==> src/rtl/led_pattern_sequencer.sv <==
// led_pattern_sequencer: drives the LED bar with the guess-progress bar in idle,
// or a timed win flash / lose sweep when game control requests one.
module led_pattern_sequencer #(
    parameter int TICK_DIV    = 5000000,
    parameter int WIN_FLASHES = 4
) (
    input  logic       clk,
    input  logic       Reset,
    input  logic       won,
    input  logic       lost,
    input  logic [3:0] guess_count,
    output logic [9:0] LEDR,
    output logic       busy,
    output logic       done
);
    localparam int TW = TICK_DIV > 1 ? $clog2(TICK_DIV) : 1;
    localparam int FW = WIN_FLASHES > 1 ? $clog2(WIN_FLASHES) : 1;
    localparam logic [TW-1:0] TICK_MAX  = TW'(TICK_DIV - 1);
    localparam logic [FW-1:0] FLASH_MAX = FW'(WIN_FLASHES - 1);

    typedef enum logic [1:0] {IDLE, WIN_ON, WIN_OFF, LOSE_SWEEP} state_t;

    state_t        state_q, state_d;
    logic [TW-1:0] tick_q, tick_d;
    logic [FW-1:0] flash_q, flash_d;
    logic [3:0]    step_q, step_d;
    logic [9:0]    led_q, led_d;
    logic          busy_q, busy_d, done_q, done_d;
    logic          phase_end, last_flash, last_step;

    // Thermometer code; counts of 10 and above light the whole bar.
    function automatic logic [9:0] therm(input logic [3:0] n);
        return n >= 4'd10 ? 10'h3FF : 10'((11'd1 << n) - 11'd1);
    endfunction

    always_ff @(posedge clk) begin
        if (Reset) begin
            state_q <= IDLE;
            tick_q  <= '0;
            flash_q <= '0;
            step_q  <= '0;
            led_q   <= '0;
            busy_q  <= 1'b0;
            done_q  <= 1'b0;
        end else begin
            state_q <= state_d;
            tick_q  <= tick_d;
            flash_q <= flash_d;
            step_q  <= step_d;
            led_q   <= led_d;
            busy_q  <= busy_d;
            done_q  <= done_d;
        end
    end

    always_comb begin
        phase_end  = tick_q == TICK_MAX;
        last_flash = flash_q == FLASH_MAX;
        last_step  = step_q == 4'd9;
        state_d    = state_q;
        case (state_q)
            IDLE:       state_d = won ? WIN_ON : lost ? LOSE_SWEEP : IDLE;
            WIN_ON:     state_d = phase_end ? WIN_OFF : WIN_ON;
            WIN_OFF:    if (phase_end) state_d = last_flash ? IDLE : WIN_ON;
            LOSE_SWEEP: if (phase_end && last_step) state_d = IDLE;
            default:    state_d = IDLE;
        endcase
        tick_d  = (state_q == IDLE || phase_end) ? '0 : tick_q + TW'(1);
        flash_d = state_q == IDLE ? '0 :
                  (state_q == WIN_OFF && phase_end && !last_flash) ? flash_q + FW'(1) : flash_q;
        step_d  = state_q == IDLE ? '0 :
                  (state_q == LOSE_SWEEP && phase_end && !last_step) ? step_q + 4'd1 : step_q;
    end

    always_comb begin
        led_d = led_q;
        case (state_q)
            IDLE:       led_d = won ? 10'h3FF : lost ? 10'h200 : therm(guess_count);
            WIN_ON:     if (phase_end) led_d = 10'h000;
            WIN_OFF:    if (phase_end) led_d = last_flash ? therm(guess_count) : 10'h3FF;
            LOSE_SWEEP: if (phase_end) led_d = last_step ? therm(guess_count) : led_q >> 1;
            default:    led_d = 10'h000;
        endcase
        busy_d = state_d != IDLE;
        done_d = state_q != IDLE && state_d == IDLE;
    end

    assign LEDR = led_q;
    assign busy = busy_q;
    assign done = done_q;
endmodule
==> config.mk <==
export PLATFORM = asap7
export DESIGN_NAME = led_pattern_sequencer
export DESIGN_NICKNAME = d
export VERILOG_FILES = /design/src/rtl/led_pattern_sequencer.sv
export SDC_FILE = /design/constraint.sdc
export NUM_CORES = 1
export LEC_CHECK = 0
export BUFFER_PORTS_ARGS = -buffer_cell BUFx2_ASAP7_75t_R
export CORE_MARGIN = 1.5
export CORE_UTILIZATION = 40
export CORNER = TC
export CTS_CLUSTER_SIZE = 25
export DETAILED_ROUTE_END_ITERATION = 10
export SYNTH_ARGS = -nofsm -noshare
export SYNTH_HDL_FRONTEND = slang
export SYNTH_SLANG_ARGS = --single-unit
==> constraint.sdc <==
# times in ps, capacitances in fF
create_clock -name clk -period 430 [get_ports clk]
set_clock_uncertainty 5 [all_clocks]
set_input_delay 21.5 -clock clk [delete_from_list [all_inputs] [get_ports clk]]
set_output_delay 21.5 -clock clk [all_outputs]
set_load 10 [all_outputs]
# Word level (Yosys, flattened, before mapping)
# Cells that the tools add are included.
# W data, S select, Z words.
[word_totals]
mem_bits_ro = 0
mem_count = 0
latchBits = 0
ramBits = 0
regBits = 43
[classes]
div_mod_pow = 0
n_shift = 1
n_mul = 0
n_mux = 16
bitwise_logic = 0
reduce_logical = 16
n_addsub = 4
magnitude_cmp = 1
n_eq_ne = 9
[op_table]
columns = ["operator", "n"]
rows = [
  ["$mux W10", 8],
  ["$pmux W10 S4", 1],
  ["$add A23 B1 Y23 const B", 1],
  ["$eq A23 B23 Y1 const B", 1],
  ["$mux W2", 5],
  ["$shl A1 B4 Y10 const A", 1],
  ["$sub A10 B1 Y10 const B", 1],
  ["$pmux W2 S4", 1],
  ["$eq A2 B2 Y1 const B", 3],
  ["$logic_and A1 B1 Y1", 6],
  ["$ne A2 B2 Y1 const B", 3],
  ["$add A4 B1 Y4 const B", 1],
  ["$eq A4 B4 Y1 const B", 1],
  ["$ge A4 B4 Y1 const B", 1],
  ["$logic_not A2 Y1", 2],
  ["$reduce_bool A2 Y1", 2],
  ["$reduce_or A2 Y1", 2],
  ["$reduce_and A3 Y1", 1],
  ["$add A2 B1 Y2 const B", 1],
  ["$eq A2 B1 Y1 const B", 1],
  ["$logic_not A1 Y1", 2],
  ["$logic_or A1 B1 Y1", 1],
  ["$mux W1", 1],
]

# Logic depth before layout (Yosys ltp)
# Gate-level depths: netlist of the first run.
[depth]
depth_word = 6
ltp_mapped = 7

# Worst setup path before layout of the first run
# Ideal clock, no wire load.
[synth_timing]
path_type = "reg2reg"
from = "reg tick_q[0]"
to = "reg tick_q[22]"
synth_period_minus_slack_ps = 347.3
setup_time_ps = 14.5
arrival_time_ps = 327.8
path_stages_with_launch = 7
n_path_buf = 0
path_slack_ps = 82.7
cell_sequence = "DFFHQNx1 > OR5x1 > OR4x1 > OR5x1 > OR3x1 > XOR2x2 > AND2x4"
[synth_via]
elab_chain_len = 3
word_cells_on_any_way = 4
[synth_rtl]
columns = ["item", "line", "text"]
rows = [
  ["start: declaration", "24", "logic [TW-1:0] tick_q, tick_d;"],
  ["start signal: assignment", "47", "tick_q <= tick_d;"],
  ["branches (longest 3 deep; another with $add A23 B1 Y23)", "n/a", ""],
]
# Several ways; the timed one is not identified.
# A chain may end at the register's enable or synchronous reset.

# Final worst setup path of the first run
[layout_timing]
from = "reg tick_q[0]"
to = "reg step_q[3]"
[layout_via]
elab_chain_len = 3
[layout_rtl]
columns = ["item", "line", "text"]
rows = [
  ["$eq A23 B23 Y1", "57", "phase_end = tick_q == TICK_MAX;"],
  ["$logic_and A1 B1 Y1 (2 in a row)", "72", "(state_q == LOSE_SWEEP && phase_end && !last_step) ? step_q + 4'd1 : step_q;"],
  ["end signal: assignment", "49", "step_q <= step_d;"],
  ["end: declaration", "26", "logic [3:0] step_q, step_d;"],
]
# Every way passes these cells.

==> results.yml, run 1 <==
clock_network:
  cts_setup_buffers: 0
  path_clk_slew_ps: 38
  numClockSinks: 43
  cts_tree: "done"
  h-tree-depth: 2
  ctsHoldBuffers: 1
  insertion_delay_ps: 54
  postCtsResizedCells: 0
  root_buffer: "BUFx2"
  clk_path_buf_depth: 2
  numCtsBuffers: 5
timing:
  timing.setup.tns_ps: 0
  post-route-period-util_pct: 87.8
  tightest_slew_ps: 113
  rsz0062_at_grt: "false"
  hold_viol_final: 0
  setup_ws_ps: 52.6
  slew_headroom_pct: 64.7
  fmax_ghz: 2.65
  min_period_ps: 377
  slew_viol_final: 0
  hold_slack_ps: 5.28
  setup_viol: 0
route:
  drt-initial-drc-count: 85
  vias: 2102
  viasPerCell: 6.43
  first_pass_iters: 4
  totalWireLength_um: 524
  remaining_drc_errors: 0
  ant_nets: 0
  wl_per_cell_um: 1.60
worst_setup_path:
  crit_top_cell: "OR5x1"
  worstPathRequired_ps: 469
  worstSetupEndpointType: "register"
  r2r-end: "step_q[3]"
  setup.worst_path.start: "tick_q[0]"
  critPathKind: "register to register"
  arrival_ps: 416
  startpoint_type: "register"
  r2r_start: "tick_q[0]"
  r2r_slack_ps: 53
  cp_max_fo: 14
  endpoint: "step_q[3]"
  cpPeakStageDelay_ps: 81
  reg2regPathDepth: 6
  worstPathCellList: "OR5x1 -> OR2x2 -> OR4x1 -> OR5x1 -> XNOR2x1 -> AND2x4"
  cp_slowest_cell: "OR4x1"
pwr:
  p_clk_share_pct: 26.2
  comb_power_share_pct: 20.3
  switching_share_pct: 30.6
  seqPwrFrac_pct: 53.5
  p_sw_mw: 0.0736
  intPower_mw: 0.167
  p_leak_nw: 28.3
  power_mw: 0.240
  power_density_mw_per_mm2: 6880
  peakVddDrop_mv: 1.47
floorplan:
  dieArea_sq_um: 141
  chipWidth_um: 11.9
  ios: 20
  row_count: 32
  core-area_sq_um: 76.5
  initial_core_util_pct: 41.1
  die-height_um: 11.9
synthesis:
  ys_ff_latch: 43
  synthDistinctLibCells: 29
  syn_inst: 242
  synth_warnings: 1
  syn_area_sq_um: 31.5
  synth-seq-area-share_pct: 39.8
  syn-num-nets: 250
  synth.avg_cell_area_sq_um: 0.130
final_layout:
  diodes: 0
  fillers: 404
  areaGrowthSynthToFinish_pct: 10.9
  final_cells: 327
  stdcell_area_sq_um: 34.9
  layout.nets: 270
  post-route-util_pct: 45.6
  drive_gt1_share_pct: 26.2
hold_path:
  hold_class: "input port to register"
  min-delay-start: "Reset"
placed_design:
  dp_hpwl_um: 385
  io_buffers: 19
  dpl-instance-area_sq_um: 34.1
  place_inst: 318
  post-place-ws_ps: 56.4
  gp_congestion: 0.538
run:
  drv_cap: 0
outcome:
  status: "finished, final reports clean"
grt:
  grt_overflow_total: 0
  grt_usage_pct: 4.79
  grt_max_degree: 18
  grt_pass1_wl_um: 885
  grt_pass1_vias: 1986
[area by class of cell]
class                   instances  area (sq um)  area share (%)
repair buffers                 21          1.55            4.43
well taps                      64          1.87            5.34
inverters                      29          1.27            3.63
multi-input cells             162          17.0            48.6
clock buffers                   8         0.714            2.05
flip-flops and latches         43          12.5            35.9
[layout by cell type (no fill, tap or decap), drive strengths merged, types with 9 or more instances in the layout]
cell	n
DFFHQN	43
BUF	29
OR3	19
AND2	9
INV	29
OR2	11
NAND2	26
AND3	29
[kinds of logic after synthesis]
kind of cell | after synthesis | synth area share [%]
XOR/XNOR | 6 | 3.15
flip-flops | 43 | 39.8
buffers and inverters | 37 | 6.21
AO/OA/AOI/OAI | 39 | 16.4
AND/OR/NAND/NOR | 117 | 34.4
[synthesized netlist by cell type (all sizes together)]
cell,n,area (sq um)
AO21,5,0.437
AND4,4,0.408
OA211,7,0.816
OR2,11,0.962
BUF,8,0.685
AOI221,7,1.43
NOR3,1,0.160
OR4,7,0.714
INV,29,1.27
OR3,19,1.66
OA21,5,0.510
AND3,29,2.54
AOI211,2,0.350
OA22,3,0.437
AND5,1,0.117
AND2,9,0.904
XNOR2,2,0.350
OAI21,7,0.816
AOI21,2,0.233
XOR2,4,0.642
NOR2,5,0.437
OR5,5,0.583
NAND2,26,2.33
DFFHQN,43,12.5
AO221,1,0.146
[worst min path at each step]
stage	slack [ps]	end	cells past startpoint
2_1_floorplan	15	LEDR[0]	1
4_1_cts	4	busy	3
3_3_place_gp	50	flash_q[1]	1
6_report	5	busy	3
3_5_place_dp	51	flash_q[1]	1
5_1_grt	4	busy	3
[per-layer routing]
layer  wire [um]  vias up  track usage, %
M7             0        -               0
M6             0        0               0
M5            20        0            1.58
M4            36       17            1.68
M3           232       73            8.58
M2           234     1131            11.6
M1             -      881               -
[power by group through the flow]
stage	sequential (mW)	combinational, mW	clock, mW
global placement	0.134	0.0490	0
floorplan	0.132	0.0419	0
global route	0.129	0.0512	0.0675
finish	0.129	0.0488	0.0629
detailed placement	0.134	0.0489	0
CTS	0.128	0.0491	0.0651
[sequential cells by signal (all words and copies together), names as in the netlist]
| name | cells |
|---|---|
| step_q | 4 |
| LEDR | 10 |
| busy | 1 |
| flash_q | 2 |
| done | 1 |
| state_q | 2 |
| tick_q | 23 |
[critical path, delay by kind of cell, from the launching register on]
family | cells | cell delay [ps]
xor gates and xnor gates | 1 | 16
and+or+nand+nor | 5 | 271
DFF | 1 | 74
(Power assumes the default switching activity.)
==> run 2: changes to the inputs <==
--- a/config.mk
+++ b/config.mk
@@ -11,6 +11,7 @@
 export CORNER = TC
 export CTS_CLUSTER_SIZE = 25
 export DETAILED_ROUTE_END_ITERATION = 10
+export PLACE_DENSITY = 0.7
 export SYNTH_ARGS = -nofsm -noshare
 export SYNTH_HDL_FRONTEND = slang
 export SYNTH_SLANG_ARGS = --single-unit
==> run 2 against run 1 <==
Fmax rose by 1.2%. Sequential cell count did not move. Register-to-register slack improved by 4 ps. Die area did not move. Sequential share of layout area barely moved. Combinational power barely moved. First-iteration DRC count fell by 54%. Total power fell by 0.93%. Critical endpoint is now tick_q[22]. Non-clock buffer count did not move. Setup slack improved by 4.3 ps. Worst hold slack got worse by 3.4 ps.
==> results.yml, run 2 (synthesized netlist as in run 1, its figures left out) <==
route:
  vias: 2130
  first_pass_iters: 4
  ant_nets: 0
  totalWireLength_um: 505
  wl_per_cell_um: 1.54
  viasPerCell: 6.51
  remaining_drc_errors: 0
  drt-initial-drc-count: 39
grt:
  grt_pass1_vias: 1973
  grt_max_degree: 20
  grt_overflow_total: 0
  grt_usage_pct: 4.58
  grt_pass1_wl_um: 855
worst_setup_path:
  r2r-end: "tick_q[22]"
  critPathKind: "register to register"
  crit_top_cell: "OR5x1"
  cpPeakStageDelay_ps: 76
  r2r_start: "tick_q[0]"
  reg2regPathDepth: 6
  cp_max_fo: 7
  r2r_slack_ps: 57
  cp_slowest_cell: "DFFHQNx1"
  arrival_ps: 413
  setup.worst_path.start: "tick_q[0]"
  startpoint_type: "register"
  worstSetupEndpointType: "register"
  worstPathRequired_ps: 470
  worstPathCellList: "OR5x1 -> OR4x1 -> OR5x1 -> OR3x1 -> XOR2x2 -> AND2x4"
pwr:
  seqPwrFrac_pct: 54.0
  peakVddDrop_mv: 1.79
  intPower_mw: 0.159
  p_clk_share_pct: 25.5
  p_leak_nw: 28.2
  p_sw_mw: 0.0787
  comb_power_share_pct: 20.5
  power_density_mw_per_mm2: 6820
  switching_share_pct: 33.1
placed_design:
  dp_hpwl_um: 372
  io_buffers: 19
  dpl-instance-area_sq_um: 34.1
  gp_congestion: 0.552
timing:
  slew_headroom_pct: 69.7
  min_period_ps: 373
  timing.setup.tns_ps: 0
  fmax_ghz: 2.68
  rsz0062_at_grt: "false"
  post-route-period-util_pct: 86.7
  hold_viol_final: 0
  tightest_slew_ps: 97.0
  setup_viol: 0
  slew_viol_final: 0
clock_network:
  insertion_delay_ps: 57
  path_clk_slew_ps: 44
  numClockSinks: 43
  h-tree-depth: 2
  clk_path_buf_depth: 2
  root_buffer: "BUFx2"
  cts_tree: "done"
  numCtsBuffers: 5
  postCtsResizedCells: 0
final_layout:
  fillers: 385
  stdcell_area_sq_um: 34.9
  layout.nets: 270
  mostFrequentLayoutCells: "DFFHQNx1, INVx1, AND3x1"
  largest_reg_flops: 23
  mostFrequentLayoutCell: "DFFHQNx1"
  register_area_sq_um: 12.5
  drive_gt1_share_pct: 26.2
  top_register: "tick_q"
  diodes: 0
  areaGrowthSynthToFinish_pct: 10.8
  multiInputGateArea_sq_um: 17.0
hold_path:
  min_to: "busy"
  min-delay-start: "Reset"
  holdPathStages: 3
  hold_class: "input port to register"
floorplan:
  chipWidth_um: 11.9
  row_count: 32
  die-height_um: 11.9
  dieArea_sq_um: 141
  core-area_sq_um: 76.5
  initial_core_util_pct: 41.1
  ios: 20
run:
  drv_cap: 0
outcome:
  status: "finished, final reports clean"
==> run 2: cell count changes in the layout (fill, tap and decap cells not counted), sizes merged <==
cell / previous run / this run
INV: 29 / 31
BUF: 29 / 27
==> run 2: layout make-up <==
cell class              instances  area share (%)
clock inverters                 2           0.543
well taps                      64            5.35
repair buffers                 21            4.43
flip-flops and latches         43            36.0
inverters                      29            3.64
clock buffers                   6            1.38
multi-input cells             162            48.7
==> run 2: power by group through the flow <==
stage | Clock (mW) | Sequential (mW) | Combinational, mW
final | 0.0607 | 0.128 | 0.0488
after global placement | 0 | 0.134 | 0.0486
after detailed placement | 0 | 0.134 | 0.0488
after global routing | 0.0649 | 0.129 | 0.0509
after CTS | 0.0619 | 0.128 | 0.0490
after floorplan | 0 | 0.132 | 0.0419
==> run 2: worst max-delay path by stage <==
stage,end,slack (ps),cells after the start
floorplan,tick_q[22],83,6
global placement,tick_q[22],70,6
detailed placement,tick_q[22],66,6
CTS,tick_q[22],58,6
global route,tick_q[22],49,6
finish,tick_q[22],57,6
==> run 2: worst max-delay path, delay by kind of cell (launching register included) <==
family,cells,cell delay (ps)
simple gates,5,243
flops,1,76
xor+xnor,1,36
==> run 2: layer usage <==
| layer | wire, um | part of all wire, % | track usage, % | vias up |
|---|---|---|---|---|
| M4 | 29 | 5.7 | 1.04 | 18 |
| M6 | 0 | 0 | 0 | 0 |
| M2 | 214 | 42 | 10.5 | 1158 |
| M5 | 25 | 5.0 | 1.88 | 0 |
| M7 | 0 | 0 | 0 | - |
| M3 | 235 | 47 | 8.85 | 73 |
| M1 | - | - | - | 881 |
==> run 2: timing repair <==
| action | 4_1_cts | 5_1_grt |
|---|---|---|
| hold buffers | 1 | 0 |
| hold endpoints to repair | 11 | 0 |
| setup buffers | 0 | 0 |
==> run 2: metrics by stage <==
stage | instances | hold WS [ps] | worst slack (ps) | utilization [%] | power (mW)
floorplan | 242 | 14.6 | 82.7 | - | 0.174
global placement | 318 | 49.9 | 69.8 | 44.6 | 0.182
detailed placement | 318 | 50.9 | 66.2 | 44.6 | 0.183
CTS | 327 | 1.44 | 57.9 | 45.6 | 0.239
global route | 327 | 2.09 | 48.6 | 45.6 | 0.245
finish | 327 | 1.90 | 57.0 | 45.6 | 0.238
==> run 3: changes to the inputs <==
--- a/config.mk
+++ b/config.mk
@@ -11,7 +11,7 @@
 export CORNER = TC
 export CTS_CLUSTER_SIZE = 25
 export DETAILED_ROUTE_END_ITERATION = 10
-export PLACE_DENSITY = 0.7
+export PLACE_DENSITY = 0.72
 export SYNTH_ARGS = -nofsm -noshare
 export SYNTH_HDL_FRONTEND = slang
 export SYNTH_SLANG_ARGS = --single-unit
==> constraint.sdc (replaced) <==
# times in ps, capacitances in fF
create_clock -name clk -period 320 [get_ports clk]
set_clock_uncertainty 5 [all_clocks]
set_input_delay 16 -clock clk [delete_from_list [all_inputs] [get_ports clk]]
set_output_delay 16 -clock clk [all_outputs]
set_load 10 [all_outputs]
==> run 3 against run 2 <==
The run now ends with negative setup slack unresolved. Sequential power up 34%. Die area unchanged. Critical path depth up 1. Cell count up 11%. Total power up 38%. Via count up 9.4%. Fmax up 14%. Global-route usage up 0.22 points. Setup slack worse by 64 ps. Utilization up 4.6 points. Register-to-register slack worse by 64 ps. Clock-buffer cell count unchanged. Critical endpoint is now tick_q[19]. Highest routed layer unchanged.
==> results.yml, run 3 (synthesized netlist as in run 1, its figures left out) <==
worst_setup_path:
  cpPeakStageDelay_ps: 64
  startpoint_type: "register"
  critPathKind: "register to register"
  arrival_ps: 370
  worstPathRequired_ps: 363
  cp_max_fo: 6
  worstPathCellList: "OR5x1 -> OR4x1 -> BUFx3 -> OR4x1 -> OR3x1 -> NAND2x1 -> AND3x1"
  cp_slowest_cell: "OR5x1"
  worstSetupEndpointType: "register"
  crit_top_cell: "OR4x1"
timing:
  post-route-period-util_pct: 102
  min_period_ps: 327
  fmax_ghz: 3.06
  slew_headroom_pct: 74.6
  hold_viol_final: 0
  tightest_slew_ps: 81.4
  setup_viol: 6
  setup_ws_ps: -6.95
  timing.setup.tns_ps: -24.0
  slew_viol_final: 0
  rsz0062_at_grt: "true"
route:
  drt-initial-drc-count: 87
  vias: 2330
  totalWireLength_um: 542
  viasPerCell: 6.40
  wl_per_cell_um: 1.49
  first_pass_iters: 4
  remaining_drc_errors: 0
  ant_nets: 0
grt:
  grt_usage_pct: 4.80
  use_m4_pct: 0.955
  grt_util_m3_pct: 9.11
  use_m2_pct: 11.4
  busiest_layer: "M2"
  grt_pass1_wl_um: 904
  grt_max_degree: 18
  grt_overflow_total: 0
  grt_pass1_vias: 2139
final_layout:
  mostFrequentLayoutCells: "DFFHQNx1, BUFx2, BUFx3"
  mostFrequentLayoutCell: "DFFHQNx1"
  post-route-util_pct: 50.2
  drive_gt1_share_pct: 35.7
  areaGrowthSynthToFinish_pct: 22.0
  largest_reg_flops: 23
  top_register: "tick_q"
  diodes: 0
  layout.nets: 307
outcome:
  violations: "negative setup slack"
  status: "finished, violations left"
floorplan:
  core-area_sq_um: 76.5
  die-height_um: 11.9
  row_count: 32
  dieArea_sq_um: 141
  chipWidth_um: 11.9
  ios: 20
  initial_core_util_pct: 41.1
clock_network:
  clk_path_buf_depth: 2
  insertion_delay_ps: 56
  path_clk_slew_ps: 43
  cts_tree: "done"
  root_buffer: "BUFx2"
  numCtsBuffers: 5
  h-tree-depth: 2
  numClockSinks: 43
hold_path:
  hold_class: "input port to register"
placed_design:
  gp_congestion: 0.568
  dp_hpwl_um: 398
  io_buffers: 19
run:
  drv_cap: 0
pwr:
  p_leak_nw: 35.9
  peakVddDrop_mv: 2.20
  power_density_mw_per_mm2: 8580
[run 3: worst paths after layout]
check	start	slack [ps]	end	cells past startpoint
setup / recovery	tick_q[4]	-7	tick_q[19]	7
hold / removal	guess_count[1]	4	LEDR[2]	4
setup reg to reg	tick_q[4]	-7	tick_q[19]	7
hold reg to reg	flash_q[1]	49	flash_q[1]	1
[run 3: final cells by class]
class / count / area (sq um)
clock buffers: 6 / 0.569
clock inverters: 2 / 0.175
fillers: 379 / 38.1
inverters: 29 / 1.27
multi-input cells: 162 / 17.1
flip-flops and latches: 43 / 12.5
well taps: 64 / 1.87
repair buffers: 58 / 4.88
[run 3: power by group]
part	switching [mW]	internal, mW
Combinational	0.0450	0.0256
Clock	0.0551	0.0325
Sequential	0.00552	0.166
[run 3: routing by layer]
metal  wire length (um)  vias up
M1                    -      955
M2                  231     1229
M7                    0        -
M5                   26        0
M4                   37       19
M3                  246      127
M6                    0        0
[run 3: what timing repair did]
| item | CTS | global route |
|---|---|---|
| hold endpoints to repair | 11 | 0 |
| setup endpoints to repair | 10 | 21 |
| hold buffers | 6 | 0 |
| gates resized for setup | 1 | 4 |
| pin swaps | 8 | 6 |
| setup buffers | 4 | 5 |
[run 3: per-stage QoR]
step	worst slack, ps	power, mW	instance area (sq um)	hold slack [ps]	instances
final	-6.95	0.330	38.4	3.57	364
after global routing	-18.9	0.339	38.4	1.72	364
after CTS	-9.45	0.331	37.8	2.63	359
after detailed placement	-14.3	0.247	36.2	48.3	341
after global placement	-10.9	0.247	36.2	47.2	341
after floorplan	-27.1	0.234	31.7	9.11	242
[run 3: critical path, delay by kind of cell, from the launching register on]
family | cells | cell delay [ps]
and+or+nand+nor | 6 | 230
DFF | 1 | 60
buffers and inverters | 1 | 23
